Note: the PDK is modified. The flow below ran on ASAP7 with modified .lib files, in which the cells' delays, pin capacitances and power were randomly rescaled. The results are therefore not those of the original ASAP7. The other PDK files (.lef, .gds, wire RC) are unchanged.

===== src/rtl/bcd_serial_sequencer.sv =====
// Digit-serial multi-digit BCD add/subtract sequencer.
// Time-shares one single-digit BCD adder, one digit per clock, LSD first.
// Optional subtract support is built only when BCD_SEQ_SUB_EN is defined;
// otherwise i_op is ignored and every operation is an addition.
module bcd_serial_sequencer #(
   parameter int unsigned DIGITS = 4,
   parameter int unsigned CNT_W  = 3
) (
   input  logic                  i_clk,
   input  logic                  i_rst,
   input  logic                  i_start,
   input  logic                  i_op,
   input  logic [4*DIGITS-1:0]   i_a,
   input  logic [4*DIGITS-1:0]   i_b,
   output logic                  o_busy,
   output logic                  o_done,
   output logic [4*DIGITS-1:0]   o_result,
   output logic                  o_cout,
   output logic                  o_err
);

   localparam int unsigned W = 4 * DIGITS;
   localparam logic [CNT_W-1:0] LAST_CNT = CNT_W'(DIGITS - 1);

   typedef enum logic [1:0] {
      S_IDLE = 2'd0,
      S_RUN  = 2'd1,
      S_DONE = 2'd2
   } state_t;

   state_t             r_state;
   state_t             w_state_nxt;

   logic [W-1:0]       r_a;
   logic [W-1:0]       r_b;
   logic               r_carry;
   logic [CNT_W-1:0]   r_cnt;
   logic               r_busy;
   logic               r_done;
   logic [W-1:0]       r_result;
   logic               r_cout;
   logic               r_err;

   logic               w_accept;
   logic               w_bad;
   logic               w_sub;
   logic [W-1:0]       w_b_cap;
   logic [4:0]         w_sum;
   logic               w_carry_nxt;
   logic [3:0]         w_digit;
   logic               w_last;

   assign w_accept = i_start && (r_state != S_RUN);
   assign w_last   = (r_cnt == LAST_CNT);

`ifdef BCD_SEQ_SUB_EN
   assign w_sub = i_op;

   // B operand as captured: 9's complement of each digit when subtracting
   always_comb begin
      w_b_cap = i_b;
      if (i_op) begin
         for (int unsigned i = 0; i < DIGITS; i++) begin
            w_b_cap[4*i +: 4] = 4'd9 - i_b[4*i +: 4];
         end
      end
   end
`else
   logic w_unused_op;

   assign w_sub       = 1'b0;
   assign w_unused_op = i_op;

   // B operand captured unchanged: addition only
   always_comb begin
      w_b_cap = i_b;
   end
`endif

   // Flag any operand nibble outside 0..9
   always_comb begin
      w_bad = 1'b0;
      for (int unsigned i = 0; i < DIGITS; i++) begin
         if ((i_a[4*i +: 4] > 4'd9) || (i_b[4*i +: 4] > 4'd9)) begin
            w_bad = 1'b1;
         end
      end
   end

   // Single-digit BCD adder with decimal correction
   always_comb begin
      w_sum       = 5'(r_a[3:0]) + 5'(r_b[3:0]) + 5'(r_carry);
      w_carry_nxt = (w_sum > 5'd9);
      w_digit     = w_carry_nxt ? 4'(w_sum + 5'd6) : w_sum[3:0];
   end

   // State register
   always_ff @(posedge i_clk) begin
      if (i_rst) begin
         r_state <= S_IDLE;
      end else begin
         r_state <= w_state_nxt;
      end
   end

   // Next-state logic; an accepted start in IDLE or DONE launches a new op
   always_comb begin
      w_state_nxt = r_state;
      case (r_state)
         S_IDLE, S_DONE: begin
            if (i_start) begin
               w_state_nxt = w_bad ? S_DONE : S_RUN;
            end else begin
               w_state_nxt = S_IDLE;
            end
         end
         S_RUN: begin
            if (w_last) begin
               w_state_nxt = S_DONE;
            end
         end
         default: w_state_nxt = S_IDLE;
      endcase
   end

   // Operand shifters, digit counter, carry chain and registered outputs
   always_ff @(posedge i_clk) begin
      if (i_rst) begin
         r_a      <= '0;
         r_b      <= '0;
         r_carry  <= 1'b0;
         r_cnt    <= '0;
         r_busy   <= 1'b0;
         r_done   <= 1'b0;
         r_result <= '0;
         r_cout   <= 1'b0;
         r_err    <= 1'b0;
      end else begin
         r_busy <= (w_state_nxt == S_RUN);
         r_done <= (w_state_nxt == S_DONE);
         if (w_accept) begin
            r_a     <= i_a;
            r_b     <= w_b_cap;
            r_carry <= w_sub;
            r_cnt   <= '0;
            r_err   <= w_bad;
            if (w_bad) begin
               r_result <= '0;
               r_cout   <= 1'b0;
            end
         end else if (r_state == S_RUN) begin
            r_a      <= {4'd0, r_a[W-1:4]};
            r_b      <= {4'd0, r_b[W-1:4]};
            r_carry  <= w_carry_nxt;
            r_result <= {w_digit, r_result[W-1:4]};
            r_cnt    <= r_cnt + CNT_W'(1);
            if (w_last) begin
               r_cout <= w_carry_nxt;
            end
         end
      end
   end

   assign o_busy   = r_busy;
   assign o_done   = r_done;
   assign o_result = r_result;
   assign o_cout   = r_cout;
   assign o_err    = r_err;

endmodule


===== config.mk =====
export PLATFORM = asap7
export DESIGN_NAME = bcd_serial_sequencer
export DESIGN_NICKNAME = d
export VERILOG_FILES = /design/src/rtl/bcd_serial_sequencer.sv
export SDC_FILE = /design/constraint.sdc
export NUM_CORES = 1
export LEC_CHECK = 0
export ABC_AREA = 0
export BUFFER_PORTS_ARGS = -buffer_cell BUFx2_ASAP7_75t_R
export CAP_MARGIN = 30
export CORE_ASPECT_RATIO = 0.6
export CORE_MARGIN = 2.5
export CORE_UTILIZATION = 60
export CORNER = TC
export DETAILED_ROUTE_END_ITERATION = 8
export PLACE_DENSITY = 0.83
export SYNTH_ARGS = -nofsm -noshare
export SYNTH_HDL_FRONTEND = slang
export SYNTH_SLANG_ARGS = --single-unit
export TC_NLDM_LIB_FILES = /design/modified/asap7sc7p5t_AO_RVT_TT_nldm_211120.lib /design/modified/asap7sc7p5t_INVBUF_RVT_TT_nldm_220122.lib /design/modified/asap7sc7p5t_OA_RVT_TT_nldm_211120.lib /design/modified/asap7sc7p5t_SIMPLE_RVT_TT_nldm_211120.lib /design/modified/asap7sc7p5t_SEQ_RVT_TT_nldm_220123.lib

===== constraint.sdc =====
# times in ps, capacitances in fF
create_clock -name i_clk -period 640 [get_ports i_clk]
set_input_delay 64 -clock i_clk [delete_from_list [all_inputs] [get_ports i_clk]]
set_output_delay 64 -clock i_clk [all_outputs]
set_load 5 [all_outputs]

===== asap7_excerpts/config.mk =====
# From asap7/config.mk (excerpt)
# A value set with ?= is a default, which the design's own settings replace.
export DONT_USE_CELLS          = *x1p*_ASAP7* *xp*_ASAP7*
export DONT_USE_CELLS          += SDF* ICG*
export IO_PLACER_H             ?= M4
export IO_PLACER_V             ?= M5
export PLACE_DENSITY ?= 0.60
export MIN_ROUTING_LAYER       ?= M2
export MIN_CLK_ROUTING_LAYER   ?= M4
export MAX_ROUTING_LAYER       ?= M7

===== asap7_excerpts/tech.lef =====
# From asap7/lef/asap7_tech_1x_201209.lef (excerpt)
LAYER M1
  TYPE ROUTING ;
  DIRECTION VERTICAL ;
  PITCH 0.036 ;
  WIDTH 0.018 ;
END M1
LAYER M2
  TYPE ROUTING ;
  DIRECTION HORIZONTAL ;
  WIDTH 0.018 ;
  PITCH 0.045 0.036 ;
END M2
LAYER M3
  TYPE ROUTING ;
  DIRECTION VERTICAL ;
  PITCH 0.036 ;
  WIDTH 0.018 ;
END M3
LAYER M4
  TYPE ROUTING ;
  DIRECTION HORIZONTAL ;
  PITCH 0.048 ;
  WIDTH 0.024 ;
END M4
LAYER M5
  TYPE ROUTING ;
  DIRECTION VERTICAL ;
  PITCH 0.048 ;
  WIDTH 0.024 ;
END M5
LAYER M6
  TYPE ROUTING ;
  DIRECTION HORIZONTAL ;
  PITCH 0.064 ;
  WIDTH 0.032 ;
END M6
LAYER M7
  TYPE ROUTING ;
  DIRECTION VERTICAL ;
  PITCH 0.064 ;
  WIDTH 0.032 ;
  TYPE ROUTING ;
  DIRECTION VERTICAL ;
END M7
# From asap7/lef/asap7sc7p5t_28_R_1x_220121a.lef (excerpt)
SITE asap7sc7p5t
  CLASS CORE ;
  SIZE 0.054 BY 0.270 ;
END asap7sc7p5t

===== asap7_excerpts/setRC.tcl =====
# From asap7/setRC.tcl (excerpt)
# Resistance in kohm and capacitance in fF, per um of wire. Final timing uses extracted values instead.
set_layer_rc -layer M2 -resistance 4.62311E-02 -capacitance 1.84542E-01
set_layer_rc -layer M3 -resistance 3.63251E-02 -capacitance 1.53955E-01
set_layer_rc -layer M4 -resistance 2.03083E-02 -capacitance 1.89434E-01
set_layer_rc -layer M5 -resistance 1.93005E-02 -capacitance 1.71593E-01
set_layer_rc -layer M6 -resistance 1.18619E-02 -capacitance 1.76146E-01
set_layer_rc -layer M7 -resistance 1.25311E-02 -capacitance 1.47030E-01
set_wire_rc -signal -resistance 3.23151E-02 -capacitance 1.73323E-01
set_wire_rc -clock -resistance 5.13971E-02 -capacitance 1.44549E-01

===== asap7_excerpts/modified/cells.lib =====
/* Modified .lib (not the original ASAP7 values) */
/* Excerpt of the modified library that the flow read. Cells: for some kinds of gate, the type with
   the most instances after synthesis of run 1. It also covers part of the worst setup path after
   synthesis of run 1. Some of that path's arcs have their delay table, with only the index points
   near the path's slews and loads. Of an arc's conditions, only those that set its delay on the
   path are kept. The other tables are samples, cut to their first index points. All files have the
   units and conditions of the first. Other cells, attributes and tables are omitted. */
/* /design/modified/asap7sc7p5t_AO_RVT_TT_nldm_211120.lib (modified) */
library (asap7sc7p5t_AO_RVT_TT_nldm_211120) {
  delay_model : table_lookup;
  capacitive_load_unit (1,ff);
  leakage_power_unit : "1pW";
  time_unit : "1ps";
  voltage_unit : "1V";
  nom_voltage : 0.7;
  lu_table_template (delay_template_7x7_x1) {
    variable_1 : input_net_transition;
    variable_2 : total_output_net_capacitance;
  }
  power_lut_template (power_template_7x7_x1) {
    variable_1 : input_transition_time;
    variable_2 : total_output_net_capacitance;
  }
  cell (AOI211x1_ASAP7_75t_R) {
    area : 0.17496;
    leakage_power () {
      value : 78.1859;
    }
    pin (Y) {
      direction : output;
      function : "(!A1 * !B * !C) + (!A2 * !B * !C)";
      max_capacitance : 46.08;
      internal_power () {
        related_pin : "C";
        when : "(!A1 * !A2 * !B)";
        rise_power (power_template_7x7_x1) {
          index_1 ("5, 10");
          index_2 ("0.72, 1.44");
          values ( \
            "0.259975, 0.263387", \
            "0.253616, 0.256909" \
          );
        }
      }
    }
    pin (A1) {
      direction : input;
      capacitance : 0.780284;
    }
    pin (A2) {
      direction : input;
      capacitance : 0.859805;
    }
    pin (B) {
      direction : input;
      capacitance : 0.836638;
    }
    pin (C) {
      direction : input;
      capacitance : 0.91598;
    }
  }
  cell (AOI21x1_ASAP7_75t_R) {
    area : 0.11664;
    pin (Y) {
      direction : output;
      function : "(!A1 * !B) + (!A2 * !B)";
      max_capacitance : 23.04;
      timing () {
        related_pin : "B";
        timing_sense : negative_unate;
        timing_type : combinational;
        when : "(A1 * !A2)";
        cell_fall (delay_template_7x7_x1) {
          index_1 ("10, 20, 40");
          index_2 ("0.72, 1.44, 2.88");
          values ( \
            "6.91479, 8.47496, 11.5697", \
            "8.98624, 11.0556, 14.3722", \
            "11.7825, 14.6903, 19.222" \
          );
        }
      }
    }
    pin (A1) {
      direction : input;
      capacitance : 1.05689;
    }
    pin (A2) {
      direction : input;
      capacitance : 0.915125;
    }
    pin (B) {
      direction : input;
      capacitance : 1.07765;
    }
  }
}
/* /design/modified/asap7sc7p5t_INVBUF_RVT_TT_nldm_220122.lib (modified) */
library (asap7sc7p5t_INVBUF_RVT_TT_nldm_211120) {
  lu_table_template (delay_template_7x7_x1) {
    variable_1 : input_net_transition;
    variable_2 : total_output_net_capacitance;
  }
  cell (BUFx2_ASAP7_75t_R) {
    area : 0.0729;
    leakage_power () {
      value : 66.8487;
    }
    pin (Y) {
      direction : output;
      function : "A";
      max_capacitance : 92.16;
      timing () {
        related_pin : "A";
        timing_sense : positive_unate;
        timing_type : combinational;
        cell_rise (delay_template_7x7_x1) {
          index_1 ("5, 10");
          index_2 ("1.44, 2.88");
          values ( \
            "17.8247, 21.3145", \
            "19.6957, 23.1122" \
          );
        }
      }
    }
    pin (A) {
      direction : input;
      capacitance : 0.560993;
    }
  }
  cell (INVx1_ASAP7_75t_R) {
    area : 0.04374;
    leakage_power () {
      value : 30.6953;
    }
    pin (Y) {
      direction : output;
      function : "!A";
      max_capacitance : 46.08;
      timing () {
        related_pin : "A";
        timing_sense : negative_unate;
        timing_type : combinational;
        cell_rise (delay_template_7x7_x1) {
          index_1 ("5, 10, 20, 40, 80");
          index_2 ("0.72, 1.44, 2.88, 5.76");
          values ( \
            "8.01229, 11.4158, 18.0676, 31.2917", \
            "10.0913, 13.4744, 20.083, 33.3361", \
            "13.4481, 17.7116, 24.5509, 37.6507", \
            "18.2003, 24.0104, 32.7539, 46.3558", \
            "24.4572, 32.623, 44.9392, 63.0107" \
          );
        }
      }
    }
    pin (A) {
      direction : input;
      capacitance : 0.526939;
    }
  }
}
/* /design/modified/asap7sc7p5t_OA_RVT_TT_nldm_211120.lib (modified) */
library (asap7sc7p5t_OA_RVT_TT_nldm_211120) {
  lu_table_template (delay_template_7x7_x1) {
    variable_1 : input_net_transition;
    variable_2 : total_output_net_capacitance;
  }
  power_lut_template (power_template_7x7_x1) {
    variable_1 : input_transition_time;
    variable_2 : total_output_net_capacitance;
  }
  cell (OA211x2_ASAP7_75t_R) {
    area : 0.11664;
    leakage_power () {
      value : 76.0541;
    }
    pin (Y) {
      direction : output;
      function : "(A1 * B * C) + (A2 * B * C)";
      max_capacitance : 92.16;
      timing () {
        related_pin : "B";
        timing_sense : positive_unate;
        timing_type : combinational;
        when : "(A1 * !A2 * C)";
        cell_rise (delay_template_7x7_x1) {
          index_1 ("20, 40, 80");
          index_2 ("1.44, 2.88");
          values ( \
            "32.69, 37.1198", \
            "37.7445, 42.0926", \
            "44.8612, 49.4298" \
          );
        }
      }
      internal_power () {
        related_pin : "C";
        when : "(!A1 * A2 * B)";
        rise_power (power_template_7x7_x1) {
          index_1 ("5, 10");
          index_2 ("1.44, 2.88");
          values ( \
            "0.204345, 0.211057", \
            "0.202205, 0.209068" \
          );
        }
      }
    }
    pin (A1) {
      direction : input;
      capacitance : 0.429521;
    }
    pin (A2) {
      direction : input;
      capacitance : 0.454879;
    }
    pin (B) {
      direction : input;
      capacitance : 0.346555;
    }
    pin (C) {
      direction : input;
      capacitance : 0.35592;
    }
  }
}
/* /design/modified/asap7sc7p5t_SIMPLE_RVT_TT_nldm_211120.lib (modified) */
library (asap7sc7p5t_SIMPLE_RVT_TT_nldm_211120) {
  lu_table_template (delay_template_7x7_x1) {
    variable_1 : input_net_transition;
    variable_2 : total_output_net_capacitance;
  }
  cell (AND2x2_ASAP7_75t_R) {
    area : 0.08748;
    leakage_power () {
      value : 119.829;
    }
    pin (Y) {
      direction : output;
      function : "(A * B)";
      max_capacitance : 92.16;
      timing () {
        related_pin : "A";
        timing_sense : positive_unate;
        timing_type : combinational;
        cell_rise (delay_template_7x7_x1) {
          index_1 ("5, 10");
          index_2 ("1.44, 2.88, 5.76");
          values ( \
            "22.3686, 26.4934, 33.6598", \
            "23.763, 27.8753, 35.0692" \
          );
        }
      }
    }
    pin (A) {
      direction : input;
      capacitance : 0.386661;
    }
    pin (B) {
      direction : input;
      capacitance : 0.421058;
    }
  }
  cell (FAx1_ASAP7_75t_R) {
    area : 0.20412;
    leakage_power () {
      value : 108.216;
    }
    pin (CON) {
      direction : output;
      function : "(!A * !B) + (!A * !CI) + (!B * !CI)";
      max_capacitance : 46.08;
    }
    pin (SN) {
      direction : output;
      function : "(A * B * !CI) + (A * !B * CI) + (!A * B * CI) + (!A * !B * !CI)";
      max_capacitance : 46.08;
      timing () {
        related_pin : "CON";
        timing_sense : negative_unate;
        timing_type : combinational_fall;
        when : "(A * B * !CI)";
        cell_fall (delay_template_7x7_x1) {
          index_1 ("20, 40, 80");
          index_2 ("2.88, 5.76");
          values ( \
            "25.2153, 38.6559", \
            "32.5632, 46.2093", \
            "43.1061, 60.4526" \
          );
        }
      }
    }
    pin (A) {
      direction : input;
      capacitance : 1.46157;
    }
    pin (B) {
      direction : input;
      capacitance : 1.59737;
    }
    pin (CI) {
      direction : input;
      capacitance : 1.19557;
    }
  }
  cell (NAND2x1_ASAP7_75t_R) {
    area : 0.08748;
    leakage_power () {
      value : 72.9884;
    }
    pin (Y) {
      direction : output;
      function : "(!A) + (!B)";
      max_capacitance : 46.08;
      timing () {
        related_pin : "A";
        timing_sense : negative_unate;
        timing_type : combinational;
        cell_rise (delay_template_7x7_x1) {
          index_1 ("5, 10");
          index_2 ("0.72, 1.44");
          values ( \
            "9.54693, 12.274", \
            "11.1251, 13.9417" \
          );
        }
      }
    }
    pin (A) {
      direction : input;
      capacitance : 0.802048;
    }
    pin (B) {
      direction : input;
      capacitance : 0.802168;
    }
  }
  cell (NOR2x1_ASAP7_75t_R) {
    area : 0.08748;
    leakage_power () {
      value : 49.2377;
    }
    pin (Y) {
      direction : output;
      function : "(!A * !B)";
      max_capacitance : 46.08;
      timing () {
        related_pin : "A";
        timing_sense : negative_unate;
        timing_type : combinational;
        cell_rise (delay_template_7x7_x1) {
          index_1 ("5, 10, 20");
          index_2 ("0.72, 1.44, 2.88");
          values ( \
            "7.02708, 9.15136, 13.3362", \
            "8.16553, 10.3066, 14.5132", \
            "9.97305, 12.3555, 16.5847" \
          );
        }
      }
    }
    pin (A) {
      direction : input;
      capacitance : 0.791074;
    }
    pin (B) {
      direction : input;
      capacitance : 0.803572;
    }
  }
  cell (OR3x1_ASAP7_75t_R) {
    area : 0.08748;
    leakage_power () {
      value : 45.4418;
    }
    pin (Y) {
      direction : output;
      function : "(A) + (B) + (C)";
      max_capacitance : 46.08;
      timing () {
        related_pin : "A";
        timing_sense : positive_unate;
        timing_type : combinational;
        cell_rise (delay_template_7x7_x1) {
          index_1 ("5, 10, 20");
          index_2 ("0.72, 1.44");
          values ( \
            "9.0472, 11.1282", \
            "10.1867, 12.2637", \
            "12.1417, 14.2238" \
          );
        }
      }
    }
    pin (A) {
      direction : input;
      capacitance : 0.632915;
    }
    pin (B) {
      direction : input;
      capacitance : 0.591776;
    }
    pin (C) {
      direction : input;
      capacitance : 0.592082;
    }
  }
  cell (XNOR2x2_ASAP7_75t_R) {
    area : 0.16038;
    leakage_power () {
      value : 111.172;
    }
    pin (Y) {
      direction : output;
      function : "(A * B) + (!A * !B)";
      max_capacitance : 92.16;
      timing () {
        related_pin : "A";
        timing_sense : positive_unate;
        timing_type : combinational;
        when : "B";
        cell_rise (delay_template_7x7_x1) {
          index_1 ("5, 10");
          index_2 ("1.44, 2.88");
          values ( \
            "18.769, 21.9366", \
            "19.7586, 22.9258" \
          );
        }
      }
    }
    pin (A) {
      direction : input;
      capacitance : 0.768397;
    }
    pin (B) {
      direction : input;
      capacitance : 0.742875;
    }
  }
}
/* /design/modified/asap7sc7p5t_SEQ_RVT_TT_nldm_220123.lib (modified) */
library (asap7sc7p5t_SEQ_RVT_TT_nldm_220123) {
  lu_table_template (delay_template_7x7) {
    variable_1 : input_net_transition;
    variable_2 : total_output_net_capacitance;
  }
  power_lut_template (passive_power_template_7x1) {
    variable_1 : input_transition_time;
  }
  cell (DFFHQNx1_ASAP7_75t_R) {
    area : 0.2916;
    leakage_power () {
      value : 137.842;
    }
    pin (QN) {
      direction : output;
      function : "IQN";
      max_capacitance : 46.08;
      timing () {
        related_pin : "CLK";
        timing_sense : non_unate;
        timing_type : rising_edge;
        cell_fall (delay_template_7x7) {
          index_1 ("5, 10");
          index_2 ("0.72, 1.44");
          values ( \
            "35.8632, 39.997", \
            "37.2369, 41.3695" \
          );
        }
      }
    }
    pin (CLK) {
      direction : input;
      capacitance : 0.389284;
      internal_power () {
        when : "(!D * !QN)";
        fall_power (passive_power_template_7x1) {
          index_1 ("5, 10");
          values ( \
            "0.533668, 0.530477" \
          );
        }
      }
    }
    pin (D) {
      direction : input;
      capacitance : 0.458234;
    }
    ff (IQN,IQNN) {
      clocked_on : "CLK";
      next_state : "!D";
    }
  }
}

# results with the modified .lib
==> After elaboration in Yosys (flattened, before gate mapping) <==
Cells that the tools add are included.
Widths: inputs -> output; s select.
{ "word_totals": {"output_inout_bits": 20, "input_bits": 36, "ff_bits": 58, "elab_cells": 62} }
{ "op_classes": {"order_cmp": 9, "n_eq_ne": 7, "n_reduce_logical": 12, "add_sub_neg": 4, "mux": 20} }
{ "op_table": {"columns": ["operator", "n"], "rows": [
  ["$mux 16", 7],
  ["$gt 4x4->1 const B", 8],
  ["$mux 1", 8],
  ["$mux 2", 3],
  ["$add 4x4->5", 1],
  ["$add 5x1->5", 1],
  ["$gt 5x4->1 const B", 1],
  ["$add 4x3->4 const B", 1],
  ["$eq 2x1->1 const B", 2],
  ["$eq 2x2->1 const B", 2],
  ["$logic_or 1x1->1", 4],
  ["$mux 4", 1],
  ["$ne 2x1->1 const B", 2],
  ["$pmux 2 s2", 1],
  ["$reduce_bool 2->1", 2],
  ["$reduce_or 2->1", 2],
  ["$add 3x1->3 const B", 1],
  ["$eq 3x2->1 const B", 1],
  ["$reduce_and 3->1", 1],
  ["$logic_not 2->1", 1],
  ["$reduce_and 2->1", 1],
  ["$logic_and 1x1->1", 1]
]} }

==> Longest topological paths before layout <==
Gate-level depths: netlist of run 1.
{ "depth": {"ltp_word": 10, "mapped_depth": 9, "depth_no_buf": 9} }

==> Worst setup path before layout of run 1 <==
No wires, ideal clock.
{ "synth_path": {"path_kind": "register to register", "start": "reg r_b[0]", "end": "reg r_result[15] (netlist: o_result[15])", "path_stages_with_launch": 10, "required_time_ps": 623.7, "arrival_time_ps": 327.0, "setup_time_ps": 16.3, "period_less_slack_ps": 343.3, "path_buffers": 0, "slack_ps": 296.7, "path_cell_list": "DFFHQNx1 > INVx1 > FAx1 > MAJx2 > MAJx2 > FAx1 > INVx1 > OA211x2 > AOI21x1 > OAI22x1"} }
{ "synth_via": {"elab_chain_len": 6, "word_cells_on_any_way": 7, "classes_between": "add/sub: 3; order compare: 1; mux: 3"} }
{ "synth_rtl": {"columns": ["element", "line", "text"], "rows": [
  ["start, declared", "35", "logic [W-1:0] r_b;"],
  ["start signal, assigned", "143", "r_b <= w_b_cap;"],
  ["start signal, assigned", "153", "r_b <= {4'd0, r_b[W-1:4]};"],
  ["$add 4x4->5 (*)", "92", "w_sum = 5'(r_a[3:0]) + 5'(r_b[3:0]) + 5'(r_carry);"],
  ["$add 5x1->5 (*)", "92", null],
  ["$add 4x3->4 or $gt 5x4->1 (tied branches)", "94, 93", null],
  ["$mux 4 (*)", "94", "w_digit = w_carry_nxt ? 4'(w_sum + 5'd6) : w_sum[3:0];"],
  ["$mux 16 (*)", "151", "end else if (r_state == S_RUN) begin"],
  ["$mux 16 (*)", "141", "if (w_accept) begin"],
  ["end signal, assigned", "155", "r_result <= {w_digit, r_result[W-1:4]};"],
  ["end, declared", "40", "logic [W-1:0] r_result;"]
]} }
Mark *: on every way between the ends. The rest lies on a longest branch, timed or not. The select of a mux whose other input is x is not followed.
A chain may end at the register's enable or synchronous reset.

==> Worst setup path after layout of run 1 <==
{ "layout_path": {"start": "reg r_a[0]", "end": "reg r_result[15] (netlist: o_result[15])"} }
{ "layout_via": {"elab_chain_len": 6, "word_cells_on_any_way": 7, "classes_between": "add/sub: 3; order compare: 1; mux: 3"} }
{ "layout_rtl": {"columns": ["element", "line", "text"], "rows": [
  ["start, declared", "34", "logic [W-1:0] r_a;"],
  ["start signal, assigned", "142", "r_a <= i_a;"],
  ["start signal, assigned", "152", "r_a <= {4'd0, r_a[W-1:4]};"],
  ["$add 4x4->5 (*)", "92", null],
  ["$add 5x1->5 (*)", "92", null],
  ["$add 4x3->4 or $gt 5x4->1 (tied branches)", "94, 93", null],
  ["$mux 4 (*)", "94", null],
  ["$mux 16 (*)", "151", null],
  ["$mux 16 (*)", "141", null]
]} }
Marks and branches as above.

==> The excerpt's cells in the synthesized netlist of run 1 <==
{ "synth_cells_by_type": {"columns": ["lib_cell", "n", "area_um2"], "rows": [
  ["DFFHQNx1", 56, 16.330],
  ["NAND2x1", 34, 2.974],
  ["OA211x2", 32, 3.732],
  ["INVx1", 29, 1.268],
  ["BUFx2", 26, 1.895],
  ["AOI211x1", 23, 4.024],
  ["NOR2x1", 7, 0.612],
  ["AOI21x1", 6, 0.700],
  ["OR3x1", 5, 0.437],
  ["FAx1", 3, 0.612],
  ["AND2x2", 3, 0.262],
  ["XNOR2x2", 2, 0.321],
  ["other types (14)", 52, 6.182],
  ["all cells", 278, 39.351]
]} }

==> Cell delays on the worst setup path before layout of run 1 <==
No wires, ideal clock.
{ "synth_launch": {"path_kind": "register to register", "launch_clk_at_ps": 0.0} }
{ "synth_arcs": {"columns": ["lib_cell", "pins", "edge_in_out", "input_slew_ps", "load_cap_fF", "arc_delay_ps", "t_out_ps"], "rows": [
  ["DFFHQNx1", "CLK->QN", "rise->fall", 0.0, 0.96, 35.8, 35.8],
  ["INVx1", "A->Y", "fall->rise", 16.4, 1.60, 16.9, 52.8],
  ["FAx1", "B->CON", "rise->fall", 21.1, 2.10, 30.4, 83.2],
  ["MAJx2", "B->Y", "fall->fall", 41.6, 0.77, 39.9, 123.1],
  ["MAJx2", "C->Y", "fall->fall", 11.0, 1.20, 29.8, 152.9],
  ["FAx1", "CI->CON", "fall->rise", 12.1, 3.22, 42.7, 195.6],
  ["FAx1", "CON->SN", "rise->fall", 78.6, 2.91, 42.9, 238.5],
  ["INVx1", "A->Y", "fall->rise", 67.0, 1.33, 28.6, 267.1],
  ["OA211x2", "B->Y", "rise->rise", 33.1, 1.08, 34.9, 302.0],
  ["AOI21x1", "B->Y", "rise->fall", 15.7, 0.86, 8.5, 310.5],
  ["OAI22x1", "B1->Y", "fall->rise", 21.9, 0.46, 16.5, 327.0]
]} }
{ "synth_path_end": {"arrival_time_ps": 327.0, "required_time_ps": 623.7, "slack_ps": 296.7} }

# results with the modified .lib
==> flow_summary.toml, run 1 <==
[run_status]
outcome = "completed"

[global_routing]
first_global_vias = 2385
grt_usage_pct = 5.29
grt_max_degree = 54
global_route_wire_length_before_repair_um = 1200
overflow = 0

[power]
power.switching_fraction_pct = 25.7
share_of_total_power_in_sequential_cells_pct = 58.1
net_sw_power_w = 0.0000451
power_per_cell_area_nw_per_um2 = 4080
worst_ir_drop_vdd_v = 0.00203
power.internal_w = 0.000130
p_clk_share_pct = 25.6
combPwrFrac_pct = 16.2
leakagePower_nw = 19.7

[worst_setup_path]
crit_path_start_kind = "register"
timing.rr.start = "r_a[0]$_SDFFE_PP0P_"
worst_r2r_endpoint = "o_result[15]$_SDFFE_PP0P_"
cp_max_fo = 5
wp_data_required_ps = 687
worst-setup-path-type = "register to register"
reg2regPathDepth = 9
critPathArrivalTime_ps = 423
r2r_slack_ps = 264
end_kind = "register"
worst_setup_path_start = "r_a[0]$_SDFFE_PP0P_"

[hold_path]
holdCritStartpoint = "i_a[12]"
timing.hold.worst_path_depth = 2
type_of_the_tightest_min_delay_check = "input pin to register"
whs_endpoint = "r_a[12]$_SDFFE_PP0P_"

[sta]
tightestPinTransition_ps = 199
postLayoutSetupSlackWorst_ps = 264
finalSetupViolCount = 0
rsz0062_at_grt = "false"
timing.final.crit_share_pct = 58.8
whs_ps = 33.9
final-max-slew-violation-count = 0
tns_ps = 0
final-hold-violation-count = 0
final_period_minus_worst_setup_slack_ps = 376
max_clock_freq_mhz = 2660
final.setup_skew_ps = 7.35
slew_headroom_pct = 37.8

[run]
cap_violations = 0

[drt]
viasPerCell = 7.44
firstDrtPassIters = 4
detailedRoute.firstIterationViolations = 134
drtAntennaViolNets = 0
drc = 0
detailed_routing_wirelength_on_m2_um = 308
routed_wl_um = 760
m3_wirelength_um = 306
wl_m4_um = 85
num_vias = 2640
routedWlPerCell_um = 2.14

[placed_design]
post-place-ws_ps = 277
dp.cells = 347
detailed_place_hpwl_um = 570
placement.io_buffers = 54
globalplace.congestion = 0.545

[clocking]
path_clk_slew_ps = 45
cts_sinks = 56
clock_tree.buffer_depth = 2
clk_latency_ps = 61
cts.hold.buffers_added = 0
cts_setup_buffers = 0
cts_root_buf = "BUFx2_ASAP7_75t_R"
tritoncts_buffers = 5
tritoncts_clock_tree = "built"
post_cts_resized = 0
cts-htree-levels = 2

[layout]
drive_above_1_share_pct = 37.6
final_nets = 349
fin_cells = 355
syn2layout_area_growth_pct = 9.19
postLayoutCoreUtil_pct = 69.8
antenna-diode-count = 0

[synth]
synth_async_sr_flop_share_pct = 0
yosys.area.top_type = "DFFHQNx1_ASAP7_75t_R"
synth-warning-count = 1
synth_top_cell_area_share_pct = 41.5
post_synth_fa_ha_maj_area_fraction_pct = 2.22
yosys_register_bits = 56
post_synth_inst_count = 278
synth_nets = 317
synth.cells.most_frequent = "DFFHQNx1_ASAP7_75t_R (56), NAND2x1_ASAP7_75t_R (34), OA211x2_ASAP7_75t_R (32)"
synthesis.area_per_instance_um2 = 0.142
synth-main-ff-cell = "DFFHQNx1_ASAP7_75t_R"
mappedNetlistArea_um2 = 39.4
synthXorXnorAreaFrac_pct = 0.815
synth.distinct_cells = 26
synth_comb_area_leader = "compound AO/OA/AOI/OAI gates"
yosys.area_share.simple_pct = 12.2
synth_top_cells_by_area = "DFFHQNx1_ASAP7_75t_R (41%), AOI211x1_ASAP7_75t_R (10%), OA211x2_ASAP7_75t_R (9.5%)"
synth_compound_area_share_pct = 33.6
synth_most_common_cell = "DFFHQNx1_ASAP7_75t_R"
yosysSeqAreaShare_pct = 41.5

[floorplan]
floorplan.rows = 22
die_area_um2 = 174
pin_count = 56
die_height_um = 11.3
floorplan.core_area_um2 = 61.6
chipWidth_um = 15.5
floorplan.initialDensity_pct = 63.9
==> worst max-delay path, stage by stage, from the launching register on <==
cell and delay (ps):
DFFHQNx1_ASAP7_75t_R 47, INVx1_ASAP7_75t_R 18, FAx1_ASAP7_75t_R 31, MAJx2_ASAP7_75t_R 41, MAJx2_ASAP7_75t_R 30, FAx1_ASAP7_75t_R 94, INVx1_ASAP7_75t_R 36, OA211x2_ASAP7_75t_R 38
AOI21x1_ASAP7_75t_R 9, OAI22x1_ASAP7_75t_R 17
==> cells by family after synthesis <==
group	count (synthesis)
AO/OA/AOI/OAI	101
buffers and inverters	60
flip-flops	56
AND/OR/NAND/NOR	54
adder cells (fa/ha/maj)	5
XOR/XNOR	2
==> cells in the final DEF, fill, tap and decap left out, drive strengths merged <==
cell    count
NAND2      34
DFFHQN     56
OAI22      16
INV        32
BUF        61
OAI21       1
AND3        2
AND2        4
MAJ         2
XNOR2       2
AO32        3
OR4         2
OA21       12
FA          3
AO21        7
OA211      32
AOI211     23
AOI21       6
AO33        1
NOR2        7
OR3         5
==> area by class of cell <==
cell class              instances  area [um^2]
clock buffers                   7        0.714
clock inverters                 1       0.0729
fillers                       346         18.6
inverters                      31         1.39
multi-input cells             162         19.2
flip-flops and latches         56         16.3
well taps                      44         1.28
repair buffers                 54         3.94
==> registers in the layout, summed over array words and instances (netlist names) <==
register  cells
r_state       2
r_cnt         3
r_carry       1
r_a          16
o_err         1
o_result     16
o_cout        1
r_b          16
==> worst max path at each step <==
| stage | endpoint | slack [ps] |
|---|---|---|
| 6_report | o_result[15]$_SDFFE_PP0P_ | 264 |
| 5_1_grt | o_result[15]$_SDFFE_PP0P_ | 252 |
| 4_1_cts | o_result[15]$_SDFFE_PP0P_ | 267 |
| 3_5_place_dp | o_result[15]$_SDFFE_PP0P_ | 277 |
| 3_3_place_gp | o_result[15]$_SDFFE_PP0P_ | 285 |
| 2_1_floorplan | o_result[15]$_SDFFE_PP0P_ | 297 |
==> metal layers <==
| layer | part of all wire (%) | up-vias | track usage, % |
|---|---|---|---|
| M7 | 0 | - | 0 |
| M6 | 0 | 0 | 0 |
| M5 | 7.8 | 0 | 2.70 |
| M4 | 11 | 39 | 2.37 |
| M3 | 40 | 174 | 8.17 |
| M2 | 41 | 1401 | 12.8 |
| M1 | - | 1026 | - |
==> metrics by stage <==
step	power [W]	cell area (um^2)
detailed placement	0.000135	42.2
finish	0.000175	43.0
floorplan	0.000130	39.4
CTS	0.000176	43.0
global placement	0.000134	42.2
global route	0.000180	43.0
==> power by group through the flow <==
stage	clock network (W)	registers [W]	logic (W)
CTS	0.0000451	0.000102	0.0000285
global route	0.0000477	0.000102	0.0000300
global placement	0	0.000106	0.0000281
detailed placement	0	0.000106	0.0000283
finish	0.0000450	0.000102	0.0000285
floorplan	0	0.000106	0.0000245
Note: power is estimated with default switching activity, not from simulation.
==> run 2: changes to the inputs <==
--- a/config.mk
+++ b/config.mk
@@ -10,10 +10,10 @@
 export CAP_MARGIN = 30
 export CORE_ASPECT_RATIO = 0.6
 export CORE_MARGIN = 2.5
-export CORE_UTILIZATION = 60
+export CORE_UTILIZATION = 56
 export CORNER = TC
 export DETAILED_ROUTE_END_ITERATION = 8
-export PLACE_DENSITY = 0.83
+export PLACE_DENSITY = 0.78
 export SYNTH_ARGS = -nofsm -noshare
 export SYNTH_HDL_FRONTEND = slang
 export SYNTH_SLANG_ARGS = --single-unit
==> constraint.sdc (replaced) <==
# times in ps, capacitances in fF
create_clock -name i_clk -period 370 [get_ports i_clk]
set_input_delay 37 -clock i_clk [delete_from_list [all_inputs] [get_ports i_clk]]
set_output_delay 37 -clock i_clk [all_outputs]
set_load 5 [all_outputs]
# results with the modified .lib
==> run 2 against run 1 <==
- sequential power rose by 74%
- setup slack got worse by 240 ps
- flip-flop and latch count did not move
- core utilization fell by 5.0 points
- critical path type unchanged
- largest cell class unchanged
- largest power group unchanged
==> flow_summary.toml, run 2 (synthesized netlist as in run 1, its figures left out) <==
[clocking]
cts_root_buf = "BUFx4_ASAP7_75t_R"
cts-htree-levels = 2
tritoncts_clock_tree = "built"
tritoncts_buffers = 5
cts.hold.buffers_added = 0
cts_sinks = 56
clock_tree.buffer_depth = 2
post_cts_resized = 0
cts_setup_buffers = 0
clk_latency_ps = 61
path_clk_slew_ps = 27

[sta]
finalSetupViolCount = 0
tightestPinTransition_ps = 147
rsz0062_at_grt = "false"
final-max-slew-violation-count = 0
timing.final.crit_share_pct = 94.9
max_clock_freq_mhz = 2850
final_period_minus_worst_setup_slack_ps = 351
tns_ps = 0
postLayoutSetupSlackWorst_ps = 19.0
slew_headroom_pct = 54.1
final-hold-violation-count = 0
final.setup_skew_ps = 3.37

[global_routing]
grt_max_degree = 30
grt_usage_pct = 5.22
global_route_wire_length_before_repair_um = 1230
overflow = 0
first_global_vias = 2426

[power]
leakagePower_nw = 19.8
p_clk_share_pct = 25.6
net_sw_power_w = 0.0000789
combPwrFrac_pct = 16.4
power_per_cell_area_nw_per_um2 = 7060
worst_ir_drop_vdd_v = 0.00383
share_of_total_power_in_sequential_cells_pct = 58.0
power.total_w = 0.000305
power.switching_fraction_pct = 25.8
power.internal_w = 0.000226

[worst_setup_path]
path_delay_family = "adder cells"
cp_max_fo = 5
critical_path.n_buffers_inverters = 2
cp_slowest_cell = "FAx1_ASAP7_75t_R"
critPathArrivalTime_ps = 399
end_kind = "register"
crit_path_start_kind = "register"
wp_data_required_ps = 418
timing.critical_path.slowest_cell_delay_ps = 81
worst-setup-path-type = "register to register"
critical_path_cell_list = "INVx1 > FAx1 > MAJx2 > MAJx2 > FAx1 > BUFx3 > NOR2x1 > AND2x2 > AOI21x1 > OAI22x1"

[floorplan]
floorplan.core_area_um2 = 66.7
chipWidth_um = 15.8
floorplan.rows = 23
die_area_um2 = 182
pin_count = 56
floorplan.initialDensity_pct = 59.0
die_height_um = 11.5

[placed_design]
detailed_place_hpwl_um = 589
placement.io_buffers = 54
dp.cells = 352
post-place-ws_ps = 23.7
globalplace.congestion = 0.557

[drt]
num_vias = 2646
routedWlPerCell_um = 2.18
drtAntennaViolNets = 0
viasPerCell = 7.37
detailedRoute.firstIterationViolations = 82
routed_wl_um = 782
drc = 0
firstDrtPassIters = 4

[layout]
postLayoutCoreUtil_pct = 64.8
fin_cells = 359
syn2layout_area_growth_pct = 9.89
final_nets = 352
mostFrequentLayoutCells = "DFFHQNx1_ASAP7_75t_R (56), BUFx2_ASAP7_75t_R (54), NAND2x1_ASAP7_75t_R (34), OA211x2_ASAP7_75t_R (32), INVx1_ASAP7_75t_R (29)"
antenna-diode-count = 0
drive_above_1_share_pct = 38.0
layout_commonest_cell = "DFFHQNx1_ASAP7_75t_R"

[run]
cap_violations = 0

[hold_path]
type_of_the_tightest_min_delay_check = "input pin to register"

[run_status]
outcome = "completed"
==> run 2: worst reg2reg max path, delay by kind of cell (launching register included) <==
kind | cells | stage delay, ps
flops | 1 | 43
buf+inv | 2 | 51
compound gates | 2 | 24
simple gates | 2 | 35
fa+ha+maj | 4 | 186
==> run 2: worst paths after layout <==
kind         cells past startpoint                   endpoint  slack (ps)                 from
max reg2reg                     10  o_result[13]$_SDFFE_PP0P_          19  r_b[0]$_SDFFE_PP0P_
min                              2      r_cnt[2]$_SDFFE_PP0P_           5                i_rst
max                             10  o_result[13]$_SDFFE_PP0P_          19  r_b[0]$_SDFFE_PP0P_
min reg2reg                      1        r_a[1]$_SDFFE_PP0P_          40  r_a[5]$_SDFFE_PP0P_
==> run 2: final cells by class <==
cell class	instances	area [um^2]
multi-input combinational	162	19.2
fill	345	23.5
timing repair buffer	57	4.20
inverter	31	1.39
tap	46	1.34
clock inverter	1	0.0875
sequential	56	16.3
clock buffer	6	0.656
==> run 2: metrics by stage <==
step | hold WS, ps | cell area (um^2)
after floorplan | 41.2 | 39.4
after global placement | 42.1 | 42.5
after detailed placement | 42.4 | 42.5
after CTS | 4.99 | 43.2
after global routing | 4.13 | 43.2
final | 4.93 | 43.2
==> run 2: power groups by stage <==
stage	Sequential [W]	Clock (W)	Combinational, W
after floorplan	0.000183	0	0.0000423
after global placement	0.000184	0	0.0000494
after detailed placement	0.000184	0	0.0000498
after CTS	0.000177	0.0000788	0.0000502
after global routing	0.000177	0.0000836	0.0000528
final	0.000177	0.0000783	0.0000501
==> run 2: routing by layer <==
layer	up-vias	global-route usage, %	wire [um]
M4	38	3.14	104
M2	1425	12.4	307
M1	1030	-	-
M3	153	8.25	322
M6	0	0	0
M5	0	2.10	48
M7	-	0	0
